This run uses the ASAP7 PDK with modified .lib files. The gates' delay, capacitance and power values were changed, so the results differ from those of the original ASAP7. The other PDK files (.lef, .gds, wire RC) are unchanged.

[src/rtl/lru_backend_arbiter.sv]
// rtl/lru_backend_arbiter.sv - round-robin sharing of one backend read port between NUM_WAYS cache ways
//
// Purpose: each way posts a line tag on its request stream. One winner at a time is
// forwarded to the memory address stream, and the returned CACHE_SIZE/DATA_PORT_SIZE
// beats are passed straight through to that winner only.
//
// Optional feature macro: LRU_ARB_TIMEOUT_EN (adds watchdog and timeout_err output).
//
// Ports:
//   clk, rst                      clock, synchronous active-high reset
//   req_tvalid/req_tready/req_tdata   per-way tag request streams (tags packed per way)
//   rsp_tvalid/rsp_tready/rsp_tdata   per-way beat streams, tdata broadcast
//   mem_addr_tvalid/tready/tdata      memory request stream
//   mem_data_tvalid/tready/tdata      memory beat stream
//   grant_id                      current/last owner
//   busy                          fill in progress
//   timeout_err                   sticky watchdog flag (LRU_ARB_TIMEOUT_EN only)
module lru_backend_arbiter #(
    parameter int NUM_WAYS       = 4,
    parameter int TAGS_WIDTH     = 48,
    parameter int CACHE_SIZE     = 512,
    parameter int DATA_PORT_SIZE = 256,
    parameter int TIMEOUT_CYCLES = 1024
) (
    input  logic                           clk,
    input  logic                           rst,
    input  logic [NUM_WAYS-1:0]            req_tvalid,
    output logic [NUM_WAYS-1:0]            req_tready,
    input  logic [NUM_WAYS*TAGS_WIDTH-1:0] req_tdata,
    output logic [NUM_WAYS-1:0]            rsp_tvalid,
    input  logic [NUM_WAYS-1:0]            rsp_tready,
    output logic [DATA_PORT_SIZE-1:0]      rsp_tdata,
    output logic                           mem_addr_tvalid,
    input  logic                           mem_addr_tready,
    output logic [TAGS_WIDTH-1:0]          mem_addr_tdata,
    input  logic                           mem_data_tvalid,
    output logic                           mem_data_tready,
    input  logic [DATA_PORT_SIZE-1:0]      mem_data_tdata,
    output logic [$clog2(NUM_WAYS)-1:0]    grant_id,
    output logic                           busy
`ifdef LRU_ARB_TIMEOUT_EN
    ,
    output logic                           timeout_err
`endif
);

    localparam int BEATS = CACHE_SIZE / DATA_PORT_SIZE;
    localparam int BW    = $clog2(BEATS) + 1;
    localparam int GW    = $clog2(NUM_WAYS);

    typedef enum logic [1:0] {
        S_IDLE = 2'd0,
        S_ADDR = 2'd1,
        S_DATA = 2'd2
    } state_t;

    state_t                r_state;
    logic [GW-1:0]         r_rr_ptr;
    logic [GW-1:0]         r_grant;
    logic [BW-1:0]         r_beat_cnt;
    logic                  r_addr_valid;
    logic [TAGS_WIDTH-1:0] r_addr_tdata;

    logic                  w_found;
    logic [GW-1:0]         w_winner;
    int                    w_idx;
    logic [GW-1:0]         w_next_ptr;
    logic                  w_beat_hs;
    logic                  w_last_beat;

    // Circular search starting at r_rr_ptr; the first asserted request wins.
    always_comb begin
        w_found  = 1'b0;
        w_winner = '0;
        w_idx    = 0;
        for (int k = 0; k < NUM_WAYS; k++) begin
            w_idx = int'(r_rr_ptr) + k;
            if (w_idx >= NUM_WAYS) begin
                w_idx = w_idx - NUM_WAYS;
            end
            if (!w_found && req_tvalid[w_idx]) begin
                w_found  = 1'b1;
                w_winner = w_idx[GW-1:0];
            end
        end
    end

    // The just-served way drops to lowest priority for the next search.
    assign w_next_ptr = (r_grant == GW'(NUM_WAYS - 1)) ? '0 : r_grant + GW'(1);

    assign req_tready      = (r_state == S_IDLE && w_found) ? (NUM_WAYS'(1) << w_winner) : '0;
    assign mem_data_tready = (r_state == S_DATA) && rsp_tready[r_grant];
    assign rsp_tvalid      = (r_state == S_DATA && mem_data_tvalid) ? (NUM_WAYS'(1) << r_grant) : '0;
    assign rsp_tdata       = mem_data_tdata;
    assign w_beat_hs       = mem_data_tvalid && mem_data_tready;
    assign w_last_beat     = (r_beat_cnt == BW'(BEATS - 1));

    assign mem_addr_tvalid = r_addr_valid;
    assign mem_addr_tdata  = r_addr_tdata;
    assign grant_id        = r_grant;
    assign busy            = (r_state != S_IDLE);

`ifdef LRU_ARB_TIMEOUT_EN
    localparam int WW = $clog2(TIMEOUT_CYCLES + 1);
    logic [WW-1:0] r_wdog;
    logic          r_timeout_err;
    assign timeout_err = r_timeout_err;
`endif

    always_ff @(posedge clk) begin
        if (rst) begin
            r_state      <= S_IDLE;
            r_rr_ptr     <= '0;
            r_grant      <= '0;
            r_beat_cnt   <= '0;
            r_addr_valid <= 1'b0;
            r_addr_tdata <= '0;
`ifdef LRU_ARB_TIMEOUT_EN
            r_wdog        <= '0;
            r_timeout_err <= 1'b0;
`endif
        end else begin
            case (r_state)
                S_IDLE: begin
                    if (w_found) begin
                        r_grant      <= w_winner;
                        r_addr_tdata <= req_tdata[int'(w_winner)*TAGS_WIDTH +: TAGS_WIDTH];
                        r_addr_valid <= 1'b1;
                        r_state      <= S_ADDR;
                    end
                end
                S_ADDR: begin
                    if (r_addr_valid && mem_addr_tready) begin
                        r_addr_valid <= 1'b0;
                        r_beat_cnt   <= '0;
                        r_state      <= S_DATA;
                    end
                end
                S_DATA: begin
                    if (w_beat_hs) begin
                        r_beat_cnt <= r_beat_cnt + BW'(1);
                        if (w_last_beat) begin
                            r_rr_ptr <= w_next_ptr;
                            r_state  <= S_IDLE;
                        end
                    end
                end
                default: r_state <= S_IDLE;
            endcase

`ifdef LRU_ARB_TIMEOUT_EN
            // Watchdog: restarts on entering ADDR and on each beat; on expiry it
            // abandons the fill and overrides whatever the case above decided.
            if (r_state == S_IDLE) begin
                r_wdog <= '0;
            end else if (w_beat_hs) begin
                r_wdog <= '0;
            end else if (r_wdog == WW'(TIMEOUT_CYCLES - 1)) begin
                r_wdog        <= '0;
                r_timeout_err <= 1'b1;
                r_addr_valid  <= 1'b0;
                r_rr_ptr      <= w_next_ptr;
                r_state       <= S_IDLE;
            end else begin
                r_wdog <= r_wdog + WW'(1);
            end
`endif
        end
    end

endmodule

[config.mk]
export PLATFORM = asap7
export DESIGN_NAME = lru_backend_arbiter
export DESIGN_NICKNAME = d
export VERILOG_FILES = /design/src/rtl/lru_backend_arbiter.sv
export SDC_FILE = /design/constraint.sdc
export NUM_CORES = 1
export LEC_CHECK = 0
export ABC_CLOCK_PERIOD_IN_PS = 1220
export BUFFER_PORTS_ARGS = -buffer_cell BUFx2_ASAP7_75t_R
export CAP_MARGIN = 20
export CORE_AREA = 1 1 25.9 26.1
export CORNER = TC
export DETAILED_ROUTE_END_ITERATION = 10
export DIE_AREA = 0 0 26.9 27.1
export PLACE_DENSITY = 0.42
export SYNTH_ARGS = -nofsm -noshare
export SYNTH_HDL_FRONTEND = slang
export SYNTH_SLANG_ARGS = --single-unit
export TC_NLDM_LIB_FILES = /design/modified/asap7sc7p5t_AO_RVT_TT_nldm_211120.lib /design/modified/asap7sc7p5t_INVBUF_RVT_TT_nldm_220122.lib /design/modified/asap7sc7p5t_OA_RVT_TT_nldm_211120.lib /design/modified/asap7sc7p5t_SIMPLE_RVT_TT_nldm_211120.lib /design/modified/asap7sc7p5t_SEQ_RVT_TT_nldm_220123.lib
[constraint.sdc]
# times in ps, capacitances in fF
create_clock -name clk -period 1220 [get_ports clk]
set_input_delay 366 -clock clk [delete_from_list [all_inputs] [get_ports clk]]
set_output_delay 366 -clock clk [all_outputs]
set_load 0.5 [all_outputs]
[asap7_excerpts/config.mk]
# Some lines of asap7/config.mk
# The design's config.mk overrides what is set with ?=.
export DONT_USE_CELLS          = *x1p*_ASAP7* *xp*_ASAP7*
export DONT_USE_CELLS          += SDF* ICG*
export PLACE_DENSITY ?= 0.60
export MIN_ROUTING_LAYER       ?= M2
export MIN_CLK_ROUTING_LAYER   ?= M4
export MAX_ROUTING_LAYER       ?= M7
[asap7_excerpts/tech.lef]
# Some lines of asap7/lef/asap7_tech_1x_201209.lef
LAYER M1
  TYPE ROUTING ;
  DIRECTION VERTICAL ;
  PITCH 0.036 ;
  WIDTH 0.018 ;
END M1
LAYER M2
  TYPE ROUTING ;
  DIRECTION HORIZONTAL ;
  WIDTH 0.018 ;
  PITCH 0.045 0.036 ;
END M2
LAYER M3
  TYPE ROUTING ;
  DIRECTION VERTICAL ;
  PITCH 0.036 ;
  WIDTH 0.018 ;
END M3
LAYER M4
  TYPE ROUTING ;
  DIRECTION HORIZONTAL ;
  PITCH 0.048 ;
  WIDTH 0.024 ;
END M4
LAYER M5
  TYPE ROUTING ;
  DIRECTION VERTICAL ;
  PITCH 0.048 ;
  WIDTH 0.024 ;
END M5
LAYER M6
  TYPE ROUTING ;
  DIRECTION HORIZONTAL ;
  PITCH 0.064 ;
  WIDTH 0.032 ;
END M6
LAYER M7
  TYPE ROUTING ;
  DIRECTION VERTICAL ;
  PITCH 0.064 ;
  WIDTH 0.032 ;
  TYPE ROUTING ;
  DIRECTION VERTICAL ;
END M7
# Some lines of asap7/lef/asap7sc7p5t_28_R_1x_220121a.lef
SITE asap7sc7p5t
  CLASS CORE ;
  SIZE 0.054 BY 0.270 ;
END asap7sc7p5t
[asap7_excerpts/setRC.tcl]
# Some lines of asap7/setRC.tcl
# Resistance in kohm and capacitance in fF, per um of wire. Final timing uses extracted values instead.
set_layer_rc -layer M2 -resistance 4.62311E-02 -capacitance 1.84542E-01
set_layer_rc -layer M3 -resistance 3.63251E-02 -capacitance 1.53955E-01
set_layer_rc -layer M4 -resistance 2.03083E-02 -capacitance 1.89434E-01
set_layer_rc -layer M5 -resistance 1.93005E-02 -capacitance 1.71593E-01
set_layer_rc -layer M6 -resistance 1.18619E-02 -capacitance 1.76146E-01
set_layer_rc -layer M7 -resistance 1.25311E-02 -capacitance 1.47030E-01
set_wire_rc -signal -resistance 3.23151E-02 -capacitance 1.73323E-01
set_wire_rc -clock -resistance 5.13971E-02 -capacitance 1.44549E-01
[asap7_excerpts/modified/cells.lib]
/* modified .lib: these are not the original PDK's values */
/* An excerpt, not the whole library; the values are the modified ones that the flow read. Cells:
   for some kinds of gate, the type with the most total area after synthesis of the first run. Some
   cells of the worst setup path after layout of the first run are included. Delay tables are given
   for some arcs of that path, cut to the rows and columns near its slews and loads. The other
   tables are samples, cut to their first index points. Units and nominal conditions, the same in
   each file, are given once. Other cells, attributes and tables are omitted. */
/* /design/modified/asap7sc7p5t_AO_RVT_TT_nldm_211120.lib (modified) */
library (asap7sc7p5t_AO_RVT_TT_nldm_211120) {
  delay_model : table_lookup;
  capacitive_load_unit (1,ff);
  leakage_power_unit : "1pW";
  time_unit : "1ps";
  voltage_unit : "1V";
  nom_voltage : 0.7;
  lu_table_template (delay_template_7x7_x1) {
    variable_1 : input_net_transition;
    variable_2 : total_output_net_capacitance;
  }
  cell (AO22x1_ASAP7_75t_R) {
    area : 0.13122;
    leakage_power () {
      value : 274.188;
    }
    pin (Y) {
      direction : output;
      function : "(A1 * A2) + (B1 * B2)";
      max_capacitance : 46.08;
      timing () {
        related_pin : "A1";
        timing_sense : positive_unate;
        timing_type : combinational;
        cell_rise (delay_template_7x7_x1) {
          index_1 ("5, 10");
          index_2 ("0.72, 1.44");
          values ( \
            "17.0124, 19.9176", \
            "17.9708, 20.8738" \
          );
        }
      }
    }
    pin (A1) {
      direction : input;
      capacitance : 0.380752;
    }
    pin (A2) {
      direction : input;
      capacitance : 0.416748;
    }
    pin (B1) {
      direction : input;
      capacitance : 0.404871;
    }
    pin (B2) {
      direction : input;
      capacitance : 0.431911;
    }
  }
}
/* /design/modified/asap7sc7p5t_INVBUF_RVT_TT_nldm_220122.lib (modified) */
library (asap7sc7p5t_INVBUF_RVT_TT_nldm_211120) {
  lu_table_template (delay_template_7x7_x1) {
    variable_1 : input_net_transition;
    variable_2 : total_output_net_capacitance;
  }
  power_lut_template (power_template_7x7_x1) {
    variable_1 : input_transition_time;
    variable_2 : total_output_net_capacitance;
  }
  cell (BUFx2_ASAP7_75t_R) {
    area : 0.0729;
    leakage_power () {
      value : 221.01;
    }
    pin (Y) {
      direction : output;
      function : "A";
      max_capacitance : 92.16;
      timing () {
        related_pin : "A";
        timing_sense : positive_unate;
        timing_type : combinational;
        cell_rise (delay_template_7x7_x1) {
          index_1 ("5, 10, 20, 40");
          index_2 ("1.44, 2.88");
          values ( \
            "13.3685, 15.9859", \
            "14.7718, 17.3342", \
            "17.322, 19.9017", \
            "21.5507, 24.2112" \
          );
        }
      }
      internal_power () {
        related_pin : "A";
        rise_power (power_template_7x7_x1) {
          index_1 ("5, 10, 20");
          index_2 ("1.44, 2.88, 5.76");
          values ( \
            "0.158152, 0.165715, 0.172544", \
            "0.154835, 0.16177, 0.169504", \
            "0.147931, 0.152358, 0.157324" \
          );
        }
      }
    }
    pin (A) {
      direction : input;
      capacitance : 0.534279;
    }
  }
  cell (BUFx6f_ASAP7_75t_R) {
    area : 0.1458;
    pin (Y) {
      direction : output;
      function : "A";
      max_capacitance : 184.32;
      timing () {
        related_pin : "A";
        timing_sense : positive_unate;
        timing_type : combinational;
        cell_rise (delay_template_7x7_x1) {
          index_1 ("40, 80, 160");
          index_2 ("46.08, 92.16, 184.32");
          values ( \
            "42.8482, 66.9269, 114.993", \
            "48.3361, 72.3714, 120.381", \
            "55.6468, 79.7238, 128.088" \
          );
        }
      }
    }
    pin (A) {
      direction : input;
      capacitance : 1.20287;
    }
  }
  cell (INVx1_ASAP7_75t_R) {
    area : 0.04374;
    leakage_power () {
      value : 85.9468;
    }
    pin (Y) {
      direction : output;
      function : "!A";
      max_capacitance : 46.08;
      timing () {
        related_pin : "A";
        timing_sense : negative_unate;
        timing_type : combinational;
        cell_rise (delay_template_7x7_x1) {
          index_1 ("10, 20, 40");
          index_2 ("0.72, 1.44");
          values ( \
            "8.96034, 11.9644", \
            "11.941, 15.7267", \
            "16.1606, 21.3196" \
          );
        }
      }
    }
    pin (A) {
      direction : input;
      capacitance : 0.595131;
    }
  }
}
/* /design/modified/asap7sc7p5t_OA_RVT_TT_nldm_211120.lib (modified) */
library (asap7sc7p5t_OA_RVT_TT_nldm_211120) {
  lu_table_template (delay_template_7x7_x1) {
    variable_1 : input_net_transition;
    variable_2 : total_output_net_capacitance;
  }
  cell (OA21x2_ASAP7_75t_R) {
    area : 0.10206;
    leakage_power () {
      value : 407.212;
    }
    pin (Y) {
      direction : output;
      function : "(A1 * B) + (A2 * B)";
      max_capacitance : 92.16;
      timing () {
        related_pin : "A1";
        timing_sense : positive_unate;
        timing_type : combinational;
        cell_rise (delay_template_7x7_x1) {
          index_1 ("5, 10");
          index_2 ("1.44, 2.88, 5.76");
          values ( \
            "18.9314, 22.2414, 27.9865", \
            "20.2964, 23.6042, 29.3422" \
          );
        }
      }
    }
    pin (A1) {
      direction : input;
      capacitance : 0.610152;
    }
    pin (A2) {
      direction : input;
      capacitance : 0.64338;
    }
    pin (B) {
      direction : input;
      capacitance : 0.629919;
    }
  }
}
/* /design/modified/asap7sc7p5t_SIMPLE_RVT_TT_nldm_211120.lib (modified) */
library (asap7sc7p5t_SIMPLE_RVT_TT_nldm_211120) {
  lu_table_template (delay_template_7x7_x1) {
    variable_1 : input_net_transition;
    variable_2 : total_output_net_capacitance;
  }
  power_lut_template (power_template_7x7_x1) {
    variable_1 : input_transition_time;
    variable_2 : total_output_net_capacitance;
  }
  cell (AND2x2_ASAP7_75t_R) {
    area : 0.08748;
    leakage_power () {
      value : 366.976;
    }
    pin (Y) {
      direction : output;
      function : "(A * B)";
      max_capacitance : 92.16;
      internal_power () {
        related_pin : "B";
        rise_power (power_template_7x7_x1) {
          index_1 ("5, 10");
          index_2 ("1.44, 2.88");
          values ( \
            "0.0980543, 0.102493", \
            "0.0961604, 0.100551" \
          );
        }
      }
    }
    pin (A) {
      direction : input;
      capacitance : 0.463993;
    }
    pin (B) {
      direction : input;
      capacitance : 0.505269;
    }
  }
  cell (AND3x1_ASAP7_75t_R) {
    area : 0.08748;
    pin (Y) {
      direction : output;
      function : "(A * B * C)";
      max_capacitance : 46.08;
      timing () {
        related_pin : "C";
        timing_sense : positive_unate;
        timing_type : combinational;
        cell_rise (delay_template_7x7_x1) {
          index_1 ("5, 10, 20, 40");
          index_2 ("1.44, 2.88, 5.76");
          values ( \
            "29.4848, 36.5363, 49.4032", \
            "30.5491, 37.5917, 50.4693", \
            "32.4474, 39.473, 52.3438", \
            "35.7104, 42.8415, 55.7744" \
          );
        }
      }
    }
    pin (A) {
      direction : input;
      capacitance : 0.566165;
    }
    pin (B) {
      direction : input;
      capacitance : 0.530894;
    }
    pin (C) {
      direction : input;
      capacitance : 0.530198;
    }
  }
  cell (NAND2x1_ASAP7_75t_R) {
    area : 0.08748;
    leakage_power () {
      value : 220.79;
    }
    pin (Y) {
      direction : output;
      function : "(!A) + (!B)";
      max_capacitance : 46.08;
      timing () {
        related_pin : "A";
        timing_sense : negative_unate;
        timing_type : combinational;
        cell_rise (delay_template_7x7_x1) {
          index_1 ("5, 10");
          index_2 ("0.72, 1.44");
          values ( \
            "12.8676, 16.5432", \
            "14.9947, 18.791" \
          );
        }
      }
    }
    pin (A) {
      direction : input;
      capacitance : 1.27734;
    }
    pin (B) {
      direction : input;
      capacitance : 1.27753;
    }
  }
  cell (NOR2x2_ASAP7_75t_R) {
    area : 0.1458;
    leakage_power () {
      value : 287.221;
    }
    pin (Y) {
      direction : output;
      function : "(!A * !B)";
      max_capacitance : 92.16;
      timing () {
        related_pin : "A";
        timing_sense : negative_unate;
        timing_type : combinational;
        cell_rise (delay_template_7x7_x1) {
          index_1 ("5, 10, 20");
          index_2 ("1.44, 2.88, 5.76");
          values ( \
            "8.85925, 11.5764, 16.9223", \
            "10.276, 13.0107, 18.3833", \
            "12.5107, 15.5653, 20.9784" \
          );
        }
      }
    }
    pin (A) {
      direction : input;
      capacitance : 2.41349;
    }
    pin (B) {
      direction : input;
      capacitance : 2.56354;
    }
  }
  cell (OR3x1_ASAP7_75t_R) {
    area : 0.08748;
    leakage_power () {
      value : 161.022;
    }
    pin (Y) {
      direction : output;
      function : "(A) + (B) + (C)";
      max_capacitance : 46.08;
      timing () {
        related_pin : "A";
        timing_sense : positive_unate;
        timing_type : combinational;
        cell_rise (delay_template_7x7_x1) {
          index_1 ("5, 10, 20");
          index_2 ("0.72, 1.44, 2.88");
          values ( \
            "15.9656, 19.638, 26.6168", \
            "17.9765, 21.6419, 28.6318", \
            "21.4265, 25.1008, 32.0983" \
          );
        }
      }
    }
    pin (A) {
      direction : input;
      capacitance : 0.585594;
    }
    pin (B) {
      direction : input;
      capacitance : 0.547531;
    }
    pin (C) {
      direction : input;
      capacitance : 0.547815;
    }
  }
  cell (XOR2x2_ASAP7_75t_R) {
    area : 0.16038;
    leakage_power () {
      value : 648.489;
    }
    pin (Y) {
      direction : output;
      function : "(A * !B) + (!A * B)";
      max_capacitance : 92.16;
      timing () {
        related_pin : "A";
        timing_sense : positive_unate;
        timing_type : combinational;
        when : "!B";
        cell_rise (delay_template_7x7_x1) {
          index_1 ("5, 10, 20");
          index_2 ("1.44, 2.88");
          values ( \
            "22.1734, 25.9339", \
            "23.3346, 27.0925", \
            "25.4876, 29.2281" \
          );
        }
      }
    }
    pin (A) {
      direction : input;
      capacitance : 1.04975;
    }
    pin (B) {
      direction : input;
      capacitance : 1.10812;
    }
  }
}
/* /design/modified/asap7sc7p5t_SEQ_RVT_TT_nldm_220123.lib (modified) */
library (asap7sc7p5t_SEQ_RVT_TT_nldm_220123) {
  lu_table_template (delay_template_7x7) {
    variable_1 : input_net_transition;
    variable_2 : total_output_net_capacitance;
  }
  power_lut_template (passive_power_template_7x1) {
    variable_1 : input_transition_time;
  }
  cell (DFFHQNx1_ASAP7_75t_R) {
    area : 0.2916;
    leakage_power () {
      value : 413.527;
    }
    pin (QN) {
      direction : output;
      function : "IQN";
      max_capacitance : 46.08;
      timing () {
        related_pin : "CLK";
        timing_sense : non_unate;
        timing_type : rising_edge;
        cell_rise (delay_template_7x7) {
          index_1 ("5, 10");
          index_2 ("0.72, 1.44");
          values ( \
            "37.5085, 41.4068", \
            "38.889, 42.7918" \
          );
        }
      }
    }
    pin (CLK) {
      direction : input;
      capacitance : 0.512715;
      internal_power () {
        when : "(!D * !QN)";
        fall_power (passive_power_template_7x1) {
          index_1 ("5, 10, 20");
          values ( \
            "0.499238, 0.496252, 0.49112" \
          );
        }
      }
    }
    pin (D) {
      direction : input;
      capacitance : 0.603528;
    }
    ff (IQN,IQNN) {
      clocked_on : "CLK";
      next_state : "!D";
    }
  }
}
(results with the modified .lib)
== After elaboration in Yosys (flattened, before gate mapping) ==
Index checks and enable logic that the tools add are counted.
Word-level totals
  output and inout bits: 317
  RAM bits: 0
  ROM bits: 0
  memories: 0
  bits in latches: 0
  bits of input ports: 460
  logic and storage cells: 96
  register bits: 57
Operators by class
  $lt $le $gt $ge: 9
  multiply operators: 1
  equal/unequal tests: 8
  shift operators: 3
  reductions and logical operators: 20
  bitwise operators: 0
  divide/modulo/power cells: 0
  add/subtract/negate cells: 9
  mux-type cells: 40
Operators by type and width (number)
  $shiftx A192 B9 Y48: 1
  $lt A32 B4 Y1 const B: 4
  $mux W32: 4
  $mux W2: 11
  $mux W1: 15
  $sub A3 B3 Y4 const B: 3
  $bmux W1 S2: 5
  $ge A3 B3 Y1 const B: 3
  $reduce_and A3 Y1: 3
  $logic_and A1 B1 Y1: 8
  $mux W4: 2
  $ne A2 B2 Y1 const B: 4
  $shl A1 B2 Y4 const A: 2
  $add A2 B2 Y3 const B: 2
  $pmux W2 S3: 1
  $reduce_bool A2 Y1: 3
  $add A2 B1 Y2 const B: 2
  $eq A2 B1 Y1 const B: 2
  $eq A2 B2 Y1 const B: 2
  $mul A2 B2 Y4 const B: 1
  $pmux W2 S2: 1
  $reduce_and A4 Y1: 1
  $sub A2 B3 Y4 const B: 1
  $add A2 B1 Y3 const B: 1
  6 further kinds: 8

== Longest topological paths before layout ==
Gate-level depths: netlist of the first run.
  word-level depth: 17
  gate-level depth with buffers: 8
  depth with buffers taken out: 6

== Worst setup path before layout of the first run ==
OpenSTA, ideal clock, no wires.
  path type: input to output
  start point: input req_tvalid[2]
  end point: output req_tready[0]
  buffers on the path: 1
  required time: 854.0 ps
  path slack: 312.2 ps
  arrival: 541.8 ps
  stages on the path: 5
  path through: OR4x2 > NAND3x2 > NOR2x2 > BUFx2 > AND2x2
On the way
  word-level cells in the longest chain between the ends: 15
  elaborated cells between the ends (all ways): 29
  classes of those cells: 1 x shift; 21 x mux; 7 x reduce/logical
Ends and longest elaborated chain
  start, declared: line 27  | input logic [NUM_WAYS-1:0] req_tvalid,
  $bmux W1 S2: line 81  | if (!w_found && req_tvalid[w_idx]) begin
  $mux W1 (not written as such) (2 in a row): line 81
  $mux W1: line 81
  $logic_not A1 Y1: line 81
  $logic_and A1 B1 Y1: line 81
  $mux W1: line 81
  $logic_not A1 Y1: line 81
  $logic_and A1 B1 Y1: line 81
  $mux W1: line 81
  $logic_not A1 Y1: line 81
  $logic_and A1 B1 Y1: line 81
  $mux W2 or $mux W1 (tied branches): line 81
  $shl A1 B2 Y4 or $logic_and A1 B1 Y1 (tied branches): line 91  | assign req_tready = (r_state == S_IDLE && w_found) ? (NUM_WAYS'(1) << w_winner) : '0;
  $mux W4 *: line 91
  end, declared: line 28  | output logic [NUM_WAYS-1:0] req_tready,
Every way passes the cells marked *; elsewhere a longest branch is shown, timed or not. The select of a mux whose other input is x is not followed.

== Worst setup path after layout of the first run ==
  start point: input req_tvalid[3]
  end point: output req_tready[2]
The elaborated chain is that of the path after synthesis.

== Cells and area after synthesis of the first run, for the excerpt's cell types ==
Cells by type
  BUFx2: number 298, total area 21.724 µm²
  DFFHQNx1: number 57, total area 16.621 µm²
  AND2x2: number 150, total area 13.122 µm²
  OA21x2: number 71, total area 7.246 µm²
  AO22x1: number 39, total area 5.118 µm²
  AND3x1: number 35, total area 3.062 µm²
  INVx1: number 64, total area 2.799 µm²
  NAND2x1: number 10, total area 0.875 µm²
  BUFx6f: number 3, total area 0.437 µm²
  OR3x1: number 5, total area 0.437 µm²
  XOR2x2: number 1, total area 0.160 µm²
  NOR2x2: number 1, total area 0.146 µm²
  other types (16): number 92, total area 10.789 µm²
  total: number 826, total area 82.537 µm²

== Slew, load and delay along the final worst setup path of the first run ==
With extracted wires. A load is pins plus wire; the timer also models wire resistance, so a delay can differ from the table's value at that load.
Start of the path
  path type: input to output
  input arrival: 366.0 ps
Arcs
  BUFx2: timing arc A to Y, transitions fall to fall, wire delay to the input 0.1 ps, input slew 0.5 ps, fanout 4, output load 2.58 fF, cell delay 15.0 ps
  INVx1: timing arc A to Y, transitions fall to rise, wire delay to the input 0.1 ps, input slew 10.6 ps, fanout 2, output load 1.39 fF, cell delay 12.0 ps
  AND3x1: timing arc C to Y, transitions rise to rise, wire delay to the input 0.1 ps, input slew 15.9 ps, fanout 2, output load 2.03 fF, cell delay 34.5 ps
  AO211x2: timing arc C to Y, transitions rise to rise, wire delay to the input 0.2 ps, input slew 26.6 ps, fanout 36, output load 24.59 fF, cell delay 51.0 ps
  BUFx6f: timing arc A to Y, transitions rise to rise, wire delay to the input 16.9 ps, input slew 112.4 ps, fanout 63, output load 46.13 fF, cell delay 35.6 ps
  AND3x1: timing arc A to Y, transitions rise to rise, wire delay to the input 37.0 ps, input slew 125.1 ps, fanout 1, output load 0.67 fF, cell delay 46.3 ps
  BUFx2: timing arc A to Y, transitions rise to rise, wire delay to the input 0.1 ps, input slew 16.0 ps, fanout 1, output load 0.70 fF, cell delay 15.0 ps
End of the path
  arrival: 629.8 ps
  required time: 854.0 ps
  path slack: 224.2 ps

(results with the modified .lib)
==> flow_metrics.env, run 1 <==
export IMPL_initial_core_util=0.1338
export IMPL_final_max_slew_viol_count=0
export IMPL_die_area_um2=729.0
export IMPL_final_util=0.1415
export IMPL_finalCritPeriodShare=0.8162
export IMPL_netlist_area_um2=82.54
export IMPL_ff2ff_path_depth=7
export IMPL_synth_nets=1286
export IMPL_cp_cell_sequence="BUFx2, INVx1, AND3x1, AO211x2, BUFx6f, AND3x1, BUFx2"
export IMPL_layout_setup_ws_ps=224.2
export IMPL_die_w_um=26.90
export IMPL_placed_area_um2=85.12
export IMPL_grt_pass1_vias=6506
export IMPL_power_per_cell_area_nw_per_um2=1919
export IMPL_rsz0062_at_grt="no"
export IMPL_worst_ep_required_time_ps=854
export IMPL_dr_first_iter_drc_count=158
export IMPL_cp_top_family="simple AND/OR/NAND/NOR gates"
export IMPL_report_power_total_uw=167.5
export IMPL_slowest_delay_ps=51
export IMPL_worstSetupStartpointType="input pin"
export IMPL_relSlewSlack=0.3839
export IMPL_period_minus_slack_ps=995.8
export IMPL_p_leak_uw=0.1554
export IMPL_holdBufCountCts=0
export IMPL_finalWirelength_um=2984
export IMPL_vias=6616
export IMPL_syn_avg_cell_area_um2=0.09992
export IMPL_status="finished clean"
export IMPL_wl_per_cell_um=3.017
export IMPL_cts_made_buffers=9
export IMPL_route_detailed_drc=0
export IMPL_ctsResizeCount=0
export IMPL_synth_warnings=1
export IMPL_hold_depth=3
export IMPL_crit_path_max_fanout=63
export IMPL_critPathCaptureType="primary output"
export IMPL_cts_sinks=57
export IMPL_num_fill_cells=2521
export IMPL_cp_depth=7
export IMPL_pin_count=777
export IMPL_core_um2=617.0
export IMPL_hold_class="flop to flop"
export IMPL_port_buffers=264
export IMPL_setup_violations=0
export IMPL_skew_ps=2.196
export IMPL_arrival_ps=630
export IMPL_overflow=0
export IMPL_cpMaxStageDelayCell="AO211x2"
export IMPL_cts_root_buf="BUFx8"
export IMPL_synth_cell_type_count=28
export IMPL_nets=1260
export IMPL_num_antenna_cells=0
export IMPL_core_rowCount=92
export IMPL_grt_use_total=0.04718
export IMPL_critPathBufInv=4
export IMPL_tritoncts="built"
export IMPL_tightestPinTransition_ps=197.1
export IMPL_gp_congestion=0.5196
export IMPL_dp_slack_ps=234.5
export IMPL_fp_dieH_um=27.10
export IMPL_synth_seq_cells=57
export IMPL_routed_via_density=6.690
export IMPL_tns_ps=0
export IMPL_grt_max_degree=82
export IMPL_insertion_delay_ps=43
export IMPL_hpwl_um=2242
export IMPL_hold_viol=0
export IMPL_synthCells=826
export IMPL_drive_gt1_frac=0.6484
export IMPL_clkTransAtPathRegs_ps=12
export IMPL_cts_setup_buffers=0
export IMPL_synthToLayoutAreaGrowth_pct=5.759
export IMPL_final_cell_area_um2=87.29
export IMPL_critPathKind="input pin to primary output"
export IMPL_clockBufferDepth=2
export IMPL_antenna_left=0
export IMPL_max_clock_freq_mhz=1004
export IMPL_first_pass_iters=5
export IMPL_grt_pass1_wl_um=4029
export IMPL_irDropWorstVdd_v=0.0003793
export IMPL_yosysSeqAreaShare=0.2014
export IMPL_cap_viol_max_count=0
export IMPL_cts_htree_levels=3
==> sequential cells by signal, indices dropped and copies added, names as in the netlist <==
signal / count
r_rr_ptr: 2
r_state: 2
r_beat_cnt: 2
mem_addr_tdata: 48
grant_id: 2
mem_addr_tvalid: 1
==> worst register-to-register path: cells and delay by family, from the launching register on <==
| kind | cells | stage delay [ps] |
|---|---|---|
| buffers and inverters | 1 | 53 |
| and+or+nand+nor | 2 | 123 |
| DFF | 1 | 62 |
| AOI/OAI and AO/OA | 4 | 117 |
==> cell usage after synthesis (all sizes together) <==
cell      n  area share
AOI21     3      0.0042
AO221    29       0.051
BUF     307        0.28
AO32      1      0.0014
OA211     7      0.0099
OR3       5      0.0053
AO211     1      0.0028
OA21     71       0.088
AND4      4      0.0049
AND3     35       0.037
INV      65       0.035
XOR2      1      0.0019
AND2    151        0.16
DFFHQN   57        0.20
AO22     39       0.062
NOR2      2      0.0028
NAND3     1      0.0035
OR4       2      0.0026
AO21     33       0.035
NAND2    10       0.011
AOI211    2      0.0042
==> metal layers <==
metal  global-route usage  share of wire  wire length [µm]
M4                0.02654           0.13               377
M7               0.003457         0.0084                25
M2                0.08928           0.34              1022
M6                0.02010          0.041               121
M5                0.03176           0.12               353
M3                0.07498           0.36              1084
==> cells by family after synthesis <==
group	after synthesis	synth area share
AO/OA/AOI/OAI	186	0.2586
XOR/XNOR	1	0.001943
buffers and inverters	372	0.3104
flip-flops	57	0.2014
AND/OR/NAND/NOR	210	0.2277
==> cells in the final DEF, fill, tap and decap left out, types with 2 or more instances in the layout <==
| cell type | instances |
|---|---|
| AND2x2 | 150 |
| AND3x1 | 35 |
| AND4x1 | 4 |
| AO21x1 | 33 |
| AO221x1 | 29 |
| AO22x1 | 39 |
| AOI211x1 | 2 |
| AOI21x1 | 3 |
| BUFx2 | 266 |
| BUFx3 | 3 |
| BUFx4f | 2 |
| BUFx6f | 3 |
| BUFx8 | 9 |
| DFFHQNx1 | 57 |
| INVx1 | 63 |
| INVx3 | 4 |
| NAND2x1 | 10 |
| OA211x2 | 7 |
| OA21x2 | 71 |
| OR3x1 | 5 |
==> cell type report <==
cell class | count | area [µm²] | area share
timing repair buffer | 270 | 19.95 | 0.2285
clock buffer | 13 | 1.954 | 0.02238
sequential | 57 | 16.62 | 0.1904
multi-input combinational | 397 | 40.30 | 0.4617
inverter | 65 | 2.887 | 0.03307
clock inverter | 3 | 0.2187 | 0.002505
tap | 184 | 5.365 | 0.06147
==> where the power goes <==
| group | total, µW | leakage, µW | internal [µW] | switching (µW) |
|---|---|---|---|---|
| clock | 52.8 | 0.00453 | 27.7 | 25.1 |
| combinational | 56.1 | 0.128 | 28.1 | 27.9 |
| sequential | 58.5 | 0.0231 | 55.9 | 2.60 |
| total | 167 | 0.155 | 112 | 55.6 |
==> worst paths after layout <==
path	slack (ps)	start	to
max	224	req_tvalid[3]	req_tready[2]
min	64	r_beat_cnt[1]$_SDFFE_PP0P_	r_beat_cnt[1]$_SDFFE_PP0P_
max reg2reg	861	r_rr_ptr[1]$_SDFFE_PP0P_	mem_addr_tdata[32]$_SDFFE_PP0P_
min reg2reg	64	r_beat_cnt[1]$_SDFFE_PP0P_	r_beat_cnt[1]$_SDFFE_PP0P_
==> per-stage QoR <==
step | hold WS, ps | std cells
floorplan | 58.26 | 826
global placement | 64.22 | 973
detailed placement | 63.50 | 973
CTS | 64.04 | 989
global route | 66.44 | 989
finish | 63.56 | 989
Note: power is estimated with default switching activity, not from simulation.
==> run 2: changes to the inputs <==
--- a/config.mk
+++ b/config.mk
@@ -5,14 +5,14 @@
 export SDC_FILE = /design/constraint.sdc
 export NUM_CORES = 1
 export LEC_CHECK = 0
-export ABC_CLOCK_PERIOD_IN_PS = 1220
+export ABC_CLOCK_PERIOD_IN_PS = 1010
 export BUFFER_PORTS_ARGS = -buffer_cell BUFx2_ASAP7_75t_R
 export CAP_MARGIN = 20
-export CORE_AREA = 1 1 25.9 26.1
+export CORE_AREA = 1 1 25.4 25.6
 export CORNER = TC
 export DETAILED_ROUTE_END_ITERATION = 10
-export DIE_AREA = 0 0 26.9 27.1
-export PLACE_DENSITY = 0.42
+export DIE_AREA = 0 0 26.4 26.6
+export PLACE_DENSITY = 0.43
 export SYNTH_ARGS = -nofsm -noshare
 export SYNTH_HDL_FRONTEND = slang
 export SYNTH_SLANG_ARGS = --single-unit
==> constraint.sdc (replaced) <==
# times in ps, capacitances in fF
create_clock -name clk -period 1010 [get_ports clk]
set_input_delay 303 -clock clk [delete_from_list [all_inputs] [get_ports clk]]
set_output_delay 303 -clock clk [all_outputs]
set_load 0.5 [all_outputs]
(results with the modified .lib)
==> flow_metrics.env, run 2 (synthesized netlist as in run 1, its figures left out) <==
export IMPL_status="finished clean"
export IMPL_min_to="r_beat_cnt[1]$_SDFFE_PP0P_"
export IMPL_finalWirelength_um=2965
export IMPL_pin_count=777
export IMPL_hold_depth=3
export IMPL_finalCritPeriodShare=0.7994
export IMPL_worstSetupStartpointType="input pin"
export IMPL_hold_viol=0
export IMPL_cts_htree_levels=3
export IMPL_critPathCaptureType="primary output"
export IMPL_nets=1259
export IMPL_dr_first_iter_drc_count=125
export IMPL_die_area_um2=702.2
export IMPL_first_pass_iters=4
export IMPL_core_um2=591.8
export IMPL_largest_reg_flops=48
export IMPL_critPathKind="input pin to primary output"
export IMPL_p_leak_uw=0.1543
export IMPL_vias=6692
export IMPL_cts_sinks=57
export IMPL_worst_ep_required_time_ps=707
export IMPL_layout_commonest_cell="BUFx2"
export IMPL_wl_per_cell_um=3.022
export IMPL_dp_cells=968
export IMPL_num_antenna_cells=0
export IMPL_tns_ps=0
export IMPL_gp_congestion=0.5233
export IMPL_insertion_delay_ps=43
export IMPL_cts_setup_buffers=0
export IMPL_crit_start="req_tvalid[0]"
export IMPL_synthToLayoutAreaGrowth_pct=5.053
export IMPL_grt_max_degree=81
export IMPL_setup_violations=0
export IMPL_cts_root_buf="BUFx8"
export IMPL_grt_busiest_layer="M2"
export IMPL_antenna_left=0
export IMPL_reg2reg_to="mem_addr_tdata[6]$_SDFFE_PP0P_"
export IMPL_cts_made_buffers=9
export IMPL_max_clock_freq_mhz=1238
export IMPL_route_detailed_drc=0
export IMPL_min_from="r_beat_cnt[1]$_SDFFE_PP0P_"
export IMPL_mostFrequentLayoutCells="BUFx2, AND2x2, OA21x2"
export IMPL_routed_via_density=6.822
export IMPL_grt_pass1_wl_um=4076
export IMPL_grt_use_m4=0.02821
export IMPL_tightestPinTransition_ps=248.4
export IMPL_ctsResizeCount=0
export IMPL_skew_ps=2.441
export IMPL_num_fill_cells=2479
export IMPL_layout_setup_ws_ps=202.6
export IMPL_irDropWorstVdd_v=0.0004451
export IMPL_hpwl_um=2244
export IMPL_tritoncts="built"
export IMPL_relSlewSlack=0.2239
export IMPL_use_m3=0.07576
export IMPL_die_w_um=26.40
export IMPL_clockBufferDepth=2
export IMPL_critical_path_reg2reg_startpoint="r_rr_ptr[1]$_SDFFE_PP0P_"
export IMPL_holdBufCountCts=0
export IMPL_overflow=0
export IMPL_rsz0062_at_grt="no"
export IMPL_power_per_cell_area_nw_per_um2=2284
export IMPL_period_minus_slack_ps=807.4
export IMPL_cap_viol_max_count=0
export IMPL_grt_pass1_vias=6735
export IMPL_dp_slack_ps=203.1
export IMPL_reg2reg_slack_ps=644
export IMPL_fp_dieH_um=26.60
export IMPL_crit_path_max_fanout=50
export IMPL_core_rowCount=90
export IMPL_ff2ff_path_depth=7
export IMPL_drive_gt1_frac=0.6467
export IMPL_final_cells=981
export IMPL_grt_m2_usage=0.09083
export IMPL_hold_class="flop to flop"
export IMPL_clkTransAtPathRegs_ps=11
export IMPL_port_buffers=264
export IMPL_arrival_ps=504
export IMPL_final_max_slew_viol_count=0
export IMPL_grt_use_total=0.04932
export IMPL_initial_core_util=0.1395
-- run 2: changes by cell type in the layout (fill, tap and decap cells not counted), sizes merged --
cell	delta
BUF	-2
INV	-2
-- run 2: per-stage QoR --
step / area [µm²] / hold WS (ps) / utilization / total power [µW]
after floorplan: 82.54 / 58.26 / - / 130.0
after global placement: 84.80 / 63.70 / 0.1433 / 140.5
after detailed placement: 84.80 / 64.55 / 0.1433 / 140.4
after CTS: 86.71 / 64.99 / 0.1465 / 203.3
after global routing: 86.71 / 68.92 / 0.1465 / 210.0
final: 86.71 / 65.02 / 0.1465 / 198.1
-- run 2: final cells by class --
type                       instances  area [µm²]  share of cell area
clock buffer                      12       1.837             0.02119
clock inverter                     1     0.07290           0.0008408
inverter                          65       2.887             0.03329
multi-input combinational        397       40.30              0.4648
sequential                        57       16.62              0.1917
tap                              180       5.249             0.06053
timing repair buffer             269       19.74              0.2277
-- run 2: worst max-delay path, cell delays in order --
cell	delay [ps]
BUFx2	15
AND2x2	23
AO21x1	21
AO211x2	69
AND3x1	48
BUFx2	15
-- run 2: worst max path at each step --
| stage | slack, ps | end |
|---|---|---|
| final | 203 | req_tready[2] |
| after global routing | 188 | req_tready[2] |
| after CTS | 203 | req_tready[2] |
| after detailed placement | 203 | req_tready[2] |
| after global placement | 204 | req_tready[2] |
| after floorplan | 228 | req_tready[0] |
-- run 2: per-layer routing --
metal / share of wire / wire length (µm)
M4: 0.13 / 373
M7: 0.015 / 43
M3: 0.35 / 1030
M6: 0.052 / 154
M2: 0.34 / 1011
M5: 0.12 / 352
-- run 2: where the power goes --
part           leakage (µW)  switching (µW)  internal, µW
Combinational         0.127            33.0          33.8
Sequential           0.0231            3.18          67.6
Clock               0.00405            29.2          31.3
